--- config.mk ---
export PLATFORM = asap7
export DESIGN_NAME = nx_node_data_arbiter
export DESIGN_NICKNAME = d
export VERILOG_FILES = /design/src/rtl/nx_node_data_arbiter.sv
export SDC_FILE = /design/constraint.sdc
export NUM_CORES = 1
export LEC_CHECK = 0
export ABC_AREA = 1
export BUFFER_PORTS_ARGS = -buffer_cell BUFx4_ASAP7_75t_R
export CORE_MARGIN = 1
export CORE_UTILIZATION = 55
export CORNER = WC
export CTS_CLUSTER_SIZE = 40
export DETAILED_ROUTE_END_ITERATION = 12
export PLACE_DENSITY_LB_ADDON = 0.12
export SETUP_SLACK_MARGIN = 10.0
export SLEW_MARGIN = 20
export SYNTH_ARGS = -nofsm -noshare
export SYNTH_HDL_FRONTEND = slang
export SYNTH_SLANG_ARGS = --single-unit
--- constraint.sdc ---
# times in ps, capacitances in fF
create_clock -name i_clk -period 666 [get_ports i_clk]
set_input_delay 33.3 -clock i_clk [delete_from_list [all_inputs] [get_ports i_clk]]
set_output_delay 33.3 -clock i_clk [all_outputs]
set_load 5 [all_outputs]
--- src/rtl/nx_node_data_arbiter.sv ---
// Arbitrates a single-port data RAM between the core (always wins) and a buffered
// inbound message port; tracks inbound starvation and read responses.
module nx_node_data_arbiter #(
    parameter int unsigned FIFO_DEPTH   = 4,
    parameter int unsigned STARVE_LIMIT = 16
) (
    input  logic        i_clk,
    input  logic        i_rst,

    input  logic [9:0]  i_core_addr,
    input  logic [31:0] i_core_wr_data,
    input  logic [31:0] i_core_wr_strb,
    input  logic        i_core_rd_en,
    output logic [31:0] o_core_rd_data,

    input  logic [9:0]  i_in_addr,
    input  logic [31:0] i_in_wr_data,
    input  logic [31:0] i_in_wr_strb,
    input  logic        i_in_rd_en,
    input  logic        i_in_valid,
    output logic        o_in_ready,
    output logic [31:0] o_in_rd_data,
    output logic        o_in_rd_valid,

    output logic [9:0]  o_ram_addr,
    output logic [31:0] o_ram_wr_data,
    output logic [31:0] o_ram_wr_strb,
    output logic        o_ram_rd_en,
    input  logic [31:0] i_ram_rd_data,

    output logic        o_idle,
    output logic        o_starve
);

    localparam int unsigned PW = (FIFO_DEPTH > 1) ? $clog2(FIFO_DEPTH) : 1;
    localparam int unsigned OW = $clog2(FIFO_DEPTH + 1);
    localparam int unsigned SW = $clog2(STARVE_LIMIT + 1);

    localparam logic [OW-1:0] DEPTH_OCC  = OW'(FIFO_DEPTH);
    localparam logic [SW-1:0] STARVE_MAX = SW'(STARVE_LIMIT);

    // Entry storage carries no reset: occupancy alone decides what is valid.
    logic [9:0]  fifo_addr [FIFO_DEPTH];
    logic [31:0] fifo_data [FIFO_DEPTH];
    logic [31:0] fifo_strb [FIFO_DEPTH];
    logic        fifo_rd   [FIFO_DEPTH];

    logic [PW-1:0] wr_ptr_q, wr_ptr_d;
    logic [PW-1:0] rd_ptr_q, rd_ptr_d;
    logic [OW-1:0] occ_q, occ_d;
    logic [SW-1:0] starve_cnt_q, starve_cnt_d;
    logic          starve_q, starve_d;
    logic          in_rd_pend_q, in_rd_pend_d;

    logic          core_access;
    logic          fifo_empty;
    logic          push;
    logic          pop;

    logic [9:0]    head_addr;
    logic [31:0]   head_data;
    logic [31:0]   head_strb;
    logic          head_rd;

    assign core_access = i_core_rd_en | (|i_core_wr_strb);
    assign fifo_empty  = (occ_q == '0);

    // Ready comes from registered occupancy only, so a full FIFO refuses a push
    // even in a cycle where it also pops.
    assign o_in_ready  = (occ_q < DEPTH_OCC);
    assign push        = i_in_valid & o_in_ready;
    assign pop         = ~core_access & ~fifo_empty;

    assign head_addr   = fifo_addr[rd_ptr_q];
    assign head_data   = fifo_data[rd_ptr_q];
    assign head_strb   = fifo_strb[rd_ptr_q];
    assign head_rd     = fifo_rd[rd_ptr_q];

    always_ff @(posedge i_clk) begin
        if (push) begin
            fifo_addr[wr_ptr_q] <= i_in_addr;
            fifo_data[wr_ptr_q] <= i_in_wr_data;
            fifo_strb[wr_ptr_q] <= i_in_wr_strb;
            fifo_rd[wr_ptr_q]   <= i_in_rd_en;
        end
    end

    always_comb begin
        wr_ptr_d = wr_ptr_q;
        rd_ptr_d = rd_ptr_q;
        occ_d    = occ_q;
        if (push) begin
            wr_ptr_d = wr_ptr_q + PW'(1);
        end
        if (pop) begin
            rd_ptr_d = rd_ptr_q + PW'(1);
        end
        unique case ({push, pop})
            2'b10:   occ_d = occ_q + OW'(1);
            2'b01:   occ_d = occ_q - OW'(1);
            default: occ_d = occ_q;
        endcase
    end

    // RAM port mux: core first, then FIFO head, otherwise fully quiet.
    always_comb begin
        o_ram_addr    = '0;
        o_ram_wr_data = '0;
        o_ram_wr_strb = '0;
        o_ram_rd_en   = 1'b0;
        if (core_access) begin
            o_ram_addr    = i_core_addr;
            o_ram_wr_data = i_core_wr_data;
            o_ram_wr_strb = i_core_wr_strb;
            o_ram_rd_en   = i_core_rd_en;
        end else if (pop) begin
            o_ram_addr    = head_addr;
            o_ram_wr_data = head_data;
            o_ram_wr_strb = head_rd ? '0 : head_strb;
            o_ram_rd_en   = head_rd;
        end
    end

    assign in_rd_pend_d = pop & head_rd;

    // Counts cycles the head waits behind the core; any pop restarts the count.
    always_comb begin
        starve_cnt_d = starve_cnt_q;
        if (pop) begin
            starve_cnt_d = '0;
        end else if (!fifo_empty && core_access && starve_cnt_q != STARVE_MAX) begin
            starve_cnt_d = starve_cnt_q + SW'(1);
        end
    end

    // The flag outlives the counter clear on pop and drops only once drained.
    always_comb begin
        if (occ_d == '0) begin
            starve_d = 1'b0;
        end else begin
            starve_d = starve_q | (starve_cnt_d == STARVE_MAX);
        end
    end

    always_ff @(posedge i_clk or posedge i_rst) begin
        if (i_rst) begin
            wr_ptr_q     <= '0;
            rd_ptr_q     <= '0;
            occ_q        <= '0;
            starve_cnt_q <= '0;
            starve_q     <= 1'b0;
            in_rd_pend_q <= 1'b0;
        end else begin
            wr_ptr_q     <= wr_ptr_d;
            rd_ptr_q     <= rd_ptr_d;
            occ_q        <= occ_d;
            starve_cnt_q <= starve_cnt_d;
            starve_q     <= starve_d;
            in_rd_pend_q <= in_rd_pend_d;
        end
    end

    assign o_core_rd_data = i_ram_rd_data;
    assign o_in_rd_valid  = in_rd_pend_q;
    assign o_in_rd_data   = in_rd_pend_q ? i_ram_rd_data : '0;
    assign o_idle         = fifo_empty & ~in_rd_pend_q;
    assign o_starve       = starve_q;

    occ_bound_a : assert property (@(posedge i_clk) disable iff (i_rst) occ_q <= DEPTH_OCC);

endmodule
==> results of run 1 <==
## cell usage in the layout, fill, tap and decap left out, types with 39 or more instances in the layout
cell type and instances:
AND2x2 39, AO21x1 484, AO32x1 42, BUFx2 340
BUFx4 333, DFFHQNx1 300, INVx1 141, NAND2x1 81
NOR2x1 260, OA21x2 66, OAI21x1 94
## stage by stage
step	total power [mW]	hold WS (ps)
3_5_place_dp	0.520	86.4
5_1_grt	0.900	0.578
4_1_cts	0.880	3.70
6_report	0.878	14.9
2_1_floorplan	0.481	46.0
3_3_place_gp	0.520	86.4
## routing by layer
metal	up-vias	track usage (%)	wire length, µm
M1	6988	-	-
M2	9402	29.1	1980
M3	1025	26.1	2510
M4	284	3.69	519
M5	4	3.33	245
M6	2	0	2
M7	-	0	0
## final timing paths
| kind | start | end | slack (ps) | cells past startpoint |
|---|---|---|---|---|
| worst max-delay path | rd_ptr_q[0]$_DFFE_PP0P_ | o_ram_addr[1] | 30 | 7 |
| worst min-delay path | i_core_wr_strb[15] | o_in_rd_valid$_DFF_PP0_ | 15 | 5 |
| worst max register to register | occ_q[2]$_DFF_PP0_ | fifo_strb[1][21]$_DFFE_PP_ | 140 | 10 |
| worst min register to register | fifo_strb[2][24]$_DFFE_PP_ | fifo_strb[2][24]$_DFFE_PP_ | 97 | 2 |
| max in group asynchronous | i_rst | wr_ptr_q[0]$_DFFE_PP0P_ | 537 | 8 |
| min in group asynchronous | i_rst | occ_q[2]$_DFF_PP0_ | 37 | 7 |
## repair_timing
item / 4_1_cts / 5_1_grt
hold buffers: 307 / 1
hold endpoints to repair: 318 / 1
setup buffers: 4 / 8
endpoints found under the setup margin: 75 / 74
pin swaps: 1 / 1
gates resized for setup: 12 / 7
gates cloned: 0 / 0
## critical path, cell delays in order (launching register included)
cell	delay (ps)
DFFASRHQNx1	96
BUFx8	63
BUFx16f	50
BUFx16f	45
OAI21x1	25
AO21x1	40
AO32x1	49
BUFx4	50
## where the power goes
part           internal (mW)  leakage, nW  switching (mW)
Clock                  0.199          168           0.154
Combinational         0.0492         3070          0.0383
Sequential             0.433          965      0.00000131
Total                  0.681         4210           0.193
## final cells by class
cell class / count / area (µm²)
clock inverter: 2 / 0.146
fill: 2121 / 117
clock buffer: 69 / 9.36
multi-input combinational: 1146 / 109
tap: 148 / 4.32
timing repair buffer: 687 / 62.8
tie: 14 / 0.612
sequential: 314 / 92.8
inverter: 146 / 6.50
## sequential cells by signal, summed over array words and instances (netlist names)
signal         count
wr_ptr_q           2
fifo_data        128
fifo_addr         40
o_in_rd_valid      1
rd_ptr_q           2
fifo_rd            4
fifo_strb        128
occ_q              3
starve_cnt_q       5
o_starve           1
## kinds of logic (layout without fill, tap and decap cells)
| group | Yosys count | count (layout) | share of synthesized area (%) |
|---|---|---|---|
| other | 1 | 14 | 0.0195 |
| XOR/XNOR | 9 | 9 | 0.645 |
| AO/OA/AOI/OAI | 723 | 723 | 30.9 |
| AND/OR/NAND/NOR | 414 | 414 | 17.1 |
| buffers and inverters | 354 | 904 | 9.84 |
| flip-flops | 314 | 314 | 41.5 |
==> out/results.txt, run 1 <==
Status: finished, final reports clean
Final WS setup: 30.4 ps
CTS buffer count: 40
Final antenna-violating net count: 0
Post-synthesis sequential area ratio: 41.5%
Clk Latency, worst-skew pair: 147 ps
Router iterations before antenna repair: 4
Gpl congestion: 0.572
Synth Cell Area: 224 µm²
Max_cap viols: 0
Place WS: 137 ps
Synth area leaders: DFFHQNx1, AO21x1, NOR2x1
Critical path class: reg -> out
Count leader, synth: AO21x1
HPWL Detailed: 3440 µm
Post-place instance area: 251 µm²
Post-route core utilization: 70.9%
Inserted Diodes: 0
Number of global-route vias before repair: 16.9k
Crit-path max FO: 44
Cell count after synthesis: 1815
Cell taking the most area after synthesis: DFFHQNx1
Power per cell area: 3070 nW/µm²
Min Tclk post-route: 636 ps
Area growth syn-to-layout: 27.6%
Mean post-synth cell area: 0.123 µm²
Core region area: 402 µm²
Root buffer cell: BUFx4
First-pass GRT wire length: 8220 µm
Height of the die: 22.2 µm
Fin area: 286 µm²
Clk_skew: 10.5 ps
CTS Buffer Depth: 3
I/O pin count: 328
CTS tree: built
Detail-routed via count per cell: 7.01
Synth Register Bits: 314
GRT overflow: 0
Pleak: 4210 nW
Non-Filler Instances: 2526
Largest net degree at the start of global routing: 101
Hold Path Class: in -> reg
Num Clock Sinks: 314
Main synth FF type: DFFHQNx1
GR Util All Layers: 12.8%
# DRC: 0
Layout cell share with drive strength beyond 1: 37.9%
Wire per inst: 2.08 µm
Critical Path AT: 602 ps
Clock transition at path regs: 22 ps
Die Wd: 22.2 µm
Placed cell count: 2129
Via Count: 17.7k
Worst slew pin tran: 256 ps
Num rows: 74
Setup TNS: 0 ps
Worst setup EP type: primary output
Nets: 2534
Cell variety after synth: 29
Routed WL: 5250 µm
Yosys warns: 1
Async SR Flop Fraction: 4.46%
Commonest cells in the netlist: AO21x1, DFFHQNx1, NOR2x1
Critical Path RT: 633 ps
H-tree level count: 2
Number of port buffers: 327
Initial Util: 55.6%
RSZ-0062 raised after global routing: no
Final setup vio count: 0
Final Cycle Share: 95.4%
1st-iter DRT viols: 327
Top-area cell type share of the netlist area: 39.1%
Worst vdd ir: 0.00139 V
Rel. slew slack: 19.9%
Final hold violation count: 0
Pins Over Slew Limit: 0
Fmax: 1570 MHz
Die area: 492 µm²
CP startpoint kind: flop
Note: power is estimated with default switching activity, not from simulation.
==> inputs of run 2 (changes only) <==
--- a/config.mk
+++ b/config.mk
@@ -6,7 +6,8 @@
 export NUM_CORES = 1
 export LEC_CHECK = 0
 export ABC_AREA = 1
-export BUFFER_PORTS_ARGS = -buffer_cell BUFx4_ASAP7_75t_R
+export BUFFER_PORTS_ARGS = -buffer_cell BUFx2_ASAP7_75t_R
+export CAP_MARGIN = 5
 export CORE_MARGIN = 1
 export CORE_UTILIZATION = 55
 export CORNER = WC
==> run 2 against run 1 <==
- clock skew rose by 1.7 ps
- sequential cell count did not move
- final cell count rose by 2.4%
- register-to-register slack got worse by 8 ps
- non-clock buffer count rose by 65
- critical path type unchanged
- wire length rose by 0.97%
- fmax rose by 2.3%
- setup slack improved by 14 ps
- via count rose by 1.2%
- count of clock-buffer cells in the layout fell by 5
==> out/results.txt, run 2 (same netlist as run 1, synthesis figures left out) <==
Status: finished, final reports clean
Num Clock Sinks: 314 (unchanged)
Fin area: 279 µm² (-2.2%)
Commonest non-fill, non-tap cell in the layout: BUFx2
Number of global-route vias before repair: 16.9k (+0.30%)
GR Util All Layers: 12.8% (+0.064 points)
Die area: 492 µm² (unchanged)
Layout cell share with drive strength beyond 1: 39.5% (+1.6 points)
Max_cap viols: 0 (unchanged)
Register area: 92.8 µm² (unchanged)
CP startpoint kind: flop
Power per cell area: 3100 nW/µm² (+0.79%)
Final Cycle Share: 93.3% (-2.1 points)
Final total power: 0.865 mW (-1.4%)
Top flop regs: fifo_data: 128 flops, fifo_strb: 128 flops, fifo_addr: 40 flops
Setup TNS: 0 ps (unchanged)
Worst vdd ir: 0.00128 V (-8.5%)
Num rows: 74 (unchanged)
Post-route core utilization: 69.4% (-1.6 points)
CTS tree: built
Area of the multi-input gates: 109 µm² (unchanged)
# DRC: 0 (unchanged)
Final antenna-violating net count: 0 (unchanged)
Clk_skew: 12.2 ps (+1.69 ps)
Layout fillers: 2075 (-2.2%)
1st-iter DRT viols: 347 (+6.1%)
Die Wd: 22.2 µm (unchanged)
Crit-path max FO: 38 (-14%)
Root buffer cell: BUFx4
Reg2reg setup slack: 132 ps (-8 ps)
Gpl congestion: 0.578 (+1.0%)
Detail-routed via count per cell: 6.93 (-1.2%)
First-pass GRT wire length: 8220 µm (about the same)
Number of port buffers: 327 (unchanged)
Final setup vio count: 0 (unchanged)
HP Start: i_in_wr_strb[25]
CTS buffer count: 39 (-2.5%)
GRT overflow: 0 (unchanged)
Worst slew pin tran: 228 ps (-28.4 ps)
Nets: 2598 (+2.5%)
Hold Path Class: in -> reg
Clk Latency, worst-skew pair: 148 ps (about the same)
CTS Buffer Depth: 3 (unchanged)
Routed WL: 5300 µm (+0.97%)
Largest net degree at the start of global routing: 103 (+2.0%)
Pins Over Slew Limit: 0 (unchanged)
Critical Path RT: 633 ps (about the same)
Hold WS: 11.5 ps (-3.40 ps)
HPWL Detailed: 3360 µm (-2.5%)
Fmax: 1610 MHz (+2.3%)
Router iterations before antenna repair: 4 (unchanged)
Inserted Diodes: 0 (unchanged)
Most frequent cells in the layout: BUFx2, AO21x1, DFFHQNx1
Critical Path AT: 588 ps (-14 ps)
Core region area: 402 µm² (unchanged)
Via Count: 17.9k (+1.2%)
Post-place instance area: 241 µm² (-4.0%)
Critical path class: reg -> out
Clock transition at path regs: 23 ps (about the same)
Height of the die: 22.2 µm (unchanged)
I/O pin count: 328 (unchanged)
Min Tclk post-route: 621 ps (-14.3 ps)
Worst setup EP type: primary output
Rel. slew slack: 28.8% (+8.9 points)
RSZ-0062 raised after global routing: no
Initial Util: 55.6% (unchanged)
Wire per inst: 2.05 µm (-1.4%)
Area growth syn-to-layout: 24.8%
Worst reg2reg path startpoint: occ_q[0]$_DFF_PP0_
Final hold violation count: 0 (unchanged)
Worst Setup SP: occ_q[1]$_DFF_PP0_
H-tree level count: 2 (unchanged)
Pleak: 3910 nW (-7.0%)
## run 2: cell type report
class | instances | share of cell area [%]
Multi-Input combinational cell | 1146 | 39.0
Sequential cell | 314 | 33.2
Timing Repair Buffer | 752 | 20.4
Clock buffer | 64 | 3.23
Inverter | 146 | 2.33
Tap cell | 148 | 1.55
Tie cell | 14 | 0.219
Clock inverter | 3 | 0.0783
## run 2: power by group
group / switching (mW) / internal, mW / total [mW]
clock: 0.154 / 0.195 / 0.349
sequential: 0.00000136 / 0.433 / 0.434
combinational: 0.0398 / 0.0402 / 0.0828
## run 2: final timing paths
path | endpoint | depth (start not counted)
max in group asynchronous | rd_ptr_q[0]$_DFFE_PP0P_ | 6
min in group asynchronous | rd_ptr_q[1]$_DFFE_PP0P_ | 6
worst min register to register | fifo_strb[2][21]$_DFFE_PP_ | 2
worst max register to register | o_starve$_DFF_PP0_ | 10
worst min-delay path | fifo_strb[1][25]$_DFFE_PP_ | 5
worst max-delay path | o_ram_addr[3] | 7
## run 2: critical path, cell delays in order, from the launching register on
cell	delay (ps)
DFFASRHQNx1	117
AND2x4	47
NAND2x2	28
INVx1	42
NOR3x2	37
BUFx6f	54
AO32x1	52
BUFx2	45
## run 2: routing by layer
metal	up-vias	wire length (µm)	GRT usage [%]
M1	7112	-	-
M2	9383	1950	29.3
M3	1163	2560	26.7
M4	262	570	3.28
M5	0	216	3.14
M6	0	0	0
M7	-	0	0
## run 2: repair_timing
item / in CTS / in global routing
gates resized for setup: 5 / 3
endpoints found under the hold margin: 319 / 56
setup buffers: 2 / 6
pin swaps: 1 / 0
endpoints found under the setup margin: 75 / 69
hold buffers: 348 / 33
## run 2: through the flow
step | cells | setup WS, ps
finish | 2587 | 44.7
global route | 2587 | 14.5
CTS | 2544 | 10.5
detailed placement | 2127 | 136
global placement | 2127 | 147
floorplan | 1828 | 182
==> inputs of run 3 (changes only) <==
==> constraint.sdc (replaced) <==
# times in ps, capacitances in fF
create_clock -name i_clk -period 666 [get_ports i_clk]
set_input_delay 33.3 -clock i_clk [delete_from_list [all_inputs] [get_ports i_clk]]
set_output_delay 33.3 -clock i_clk [all_outputs]
set_load 10 [all_outputs]
==> run 3 against run 2 <==
- clock skew is 0.37 ps higher
- largest power group unchanged
- clock power hardly changed
- highest routed layer unchanged
- via count hardly changed
- count of clock-buffer cells in the layout is 1 higher
==> out/results.txt, run 3 (same netlist as run 1, synthesis figures left out) <==
Worst setup EP type: primary output
Number of global-route vias before repair: 16.9k (-0.53%)
H-tree level count: 2 (unchanged)
CP cell instances: BUFx5 > BUFx12f > OAI21x1 > AO21x1 > AO32x1 > BUFx3
Final antenna-violating net count: 0 (unchanged)
Die area: 492 µm² (unchanged)
HPWL Detailed: 3440 µm (+2.6%)
Final setup vio count: 0 (unchanged)
CTS tree: built
Fmax: 1540 MHz (-4.1%)
Layout fillers: 2043 (-1.5%)
First-pass GRT wire length: 8140 µm (-0.92%)
# DRC: 0 (unchanged)
Nets: 2595 (-0.12%)
Crit path largest cell delay: 111 ps (-6 ps)
Register area: 92.8 µm² (unchanged)
Via Count: 17.9k (+0.0056%)
Most frequent cells in the layout: BUFx2, AO21x1, DFFHQNx1
Area of the multi-input gates: 109 µm² (unchanged)
GR Util All Layers: 12.6% (-0.22 points)
Area growth syn-to-layout: 25.4%
Routed WL: 5260 µm (-0.70%)
Worst vdd ir: 0.00148 V (+16%)
RSZ-0062 raised after global routing: yes
Hold Path Class: in -> reg
Hold WS: 10.3 ps (-1.20 ps)
Min Tclk post-route: 648 ps (+26.8 ps)
Final hold violation count: 0 (unchanged)
Num Clock Sinks: 314 (unchanged)
Critical path class: reg -> out
Top flop regs: fifo_data: 128 flops, fifo_strb: 128 flops, fifo_addr: 40 flops
Critical Path AT: 615 ps (+27 ps)
Pins Over Slew Limit: 0 (unchanged)
CP startpoint kind: flop
Die Wd: 22.2 µm (unchanged)
CTS Buffer Depth: 3 (unchanged)
1st-iter DRT viols: 302 (-13%)
Initial Util: 55.6% (unchanged)
Largest net degree at the start of global routing: 91 (-12%)
Layout cell share with drive strength beyond 1: 39.3% (-0.15 points)
Placed cell count: 2143 (+0.75%)
I/O pin count: 328 (unchanged)
Max_cap viols: 0 (unchanged)
Power per cell area: 3140 nW/µm² (+1.3%)
Number of port buffers: 327 (unchanged)
Wire per inst: 2.04 µm (-0.47%)
Commonest non-fill, non-tap cell in the layout: BUFx2
Inserted Diodes: 0 (unchanged)
Num rows: 74 (unchanged)
Rel. slew slack: 17.2% (-12 points)
Non-Filler Instances: 2581 (-0.23%)
Gpl congestion: 0.565 (-2.3%)
Root buffer cell: BUFx4
Crit-path slowest cell: DFFASRHQNx1
Detail-routed via count per cell: 6.94 (+0.24%)
Router iterations before antenna repair: 4 (unchanged)
Clk Latency, worst-skew pair: 144 ps (-4 ps)
Clock transition at path regs: 22 ps (about the same)
Crit-path max FO: 90 (+140%)
GRT overflow: 0 (unchanged)
Clk_skew: 12.5 ps (+0.371 ps)
Core region area: 402 µm² (unchanged)
Final Cycle Share: 97.3% (+4.0 points)
CTS buffer count: 40 (+2.6%)
Status: finished, final reports clean
Critical Path RT: 633 ps (about the same)
Pleak: 4000 nW (+2.3%)
Worst slew pin tran: 265 ps (+37.1 ps)
Height of the die: 22.2 µm (unchanged)
[run 3: cell types whose count changed in the layout (fill, tap and decap cells not counted)]
| cell | delta |
|---|---|
| BUFx4f | +8 |
| BUFx4 | -1 |
| INVx3 | -3 |
| BUFx8 | +3 |
| BUFx3 | +30 |
| BUFx5 | +5 |
| BUFx10 | +1 |
| BUFx2 | -52 |
| BUFx12f | +2 |
| BUFx6f | +1 |
[run 3: per-stage QoR]
stage          instance area, µm²  TNS [ps]  utilization (%)  setup slack, ps  power (mW)
5_1_grt                       281         0             69.8            0.771       0.904
6_report                      281         0             69.8             18.0       0.881
2_1_floorplan                 224         0                -              135       0.497
3_3_place_gp                  241         0             59.9              124       0.522
3_5_place_dp                  242         0             60.2              120       0.523
4_1_cts                       275     -5.93             68.4            -2.02       0.879
[run 3: layout make-up]
| cell class | instances | share of cell area, % |
|---|---|---|
| Clock buffer | 65 | 3.29 |
| Inverter | 146 | 2.32 |
| Multi-Input combinational cell | 1146 | 38.8 |
| Sequential cell | 314 | 33.1 |
| Tap cell | 148 | 1.54 |
| Tie cell | 14 | 0.218 |
| Timing Repair Buffer | 748 | 20.8 |
[run 3: worst paths after layout]
check | start | endpoint | slack [ps] | cells past startpoint
hold reg to reg | fifo_strb[2][13]$_DFFE_PP_ | fifo_strb[2][13]$_DFFE_PP_ | 97 | 2
max in group asynchronous | i_rst | o_starve$_DFF_PP0_ | 609 | 6
min in group asynchronous | i_rst | wr_ptr_q[0]$_DFFE_PP0P_ | 16 | 6
hold / removal | i_in_wr_data[4] | fifo_data[1][4]$_DFFE_PP_ | 10 | 5
setup / recovery | rd_ptr_q[0]$_DFFE_PP0P_ | o_ram_wr_data[2] | 18 | 6
setup reg to reg | occ_q[2]$_DFF_PP0_ | fifo_strb[3][8]$_DFFE_PP_ | 130 | 7
[run 3: where the power goes]
group | internal, mW | switching, mW | total, mW | leakage (nW)
clock network | 0.198 | 0.149 | 0.347 | 166
registers | 0.433 | 0.00000124 | 0.434 | 965
logic | 0.0413 | 0.0559 | 0.100 | 2870
total | 0.672 | 0.205 | 0.881 | 4000
[run 3: timing repair]
item | 4_1_cts | 5_1_grt
gates resized for setup | 12 | 69
pin swaps | 0 | 1
hold buffers | 324 | 44
setup buffers | 0 | 4
endpoints found under the hold margin | 321 | 68
endpoints found under the setup margin | 74 | 75
[run 3: metal layers]
layer | vias up | GRT usage, % | wire (µm)
M7 | - | 0 | 0
M5 | 0 | 3.25 | 232
M4 | 272 | 3.09 | 490
M6 | 0 | 0 | 0
M3 | 1045 | 25.7 | 2540
M2 | 9500 | 29.4 | 2000
M1 | 7104 | - | -
[run 3: worst max-delay path, delay by kind of cell (launching register included)]
family / cells / cell delay (ps)
buffers and inverters: 3 / 160
DFF: 1 / 111
AOI/OAI and AO/OA: 3 / 121
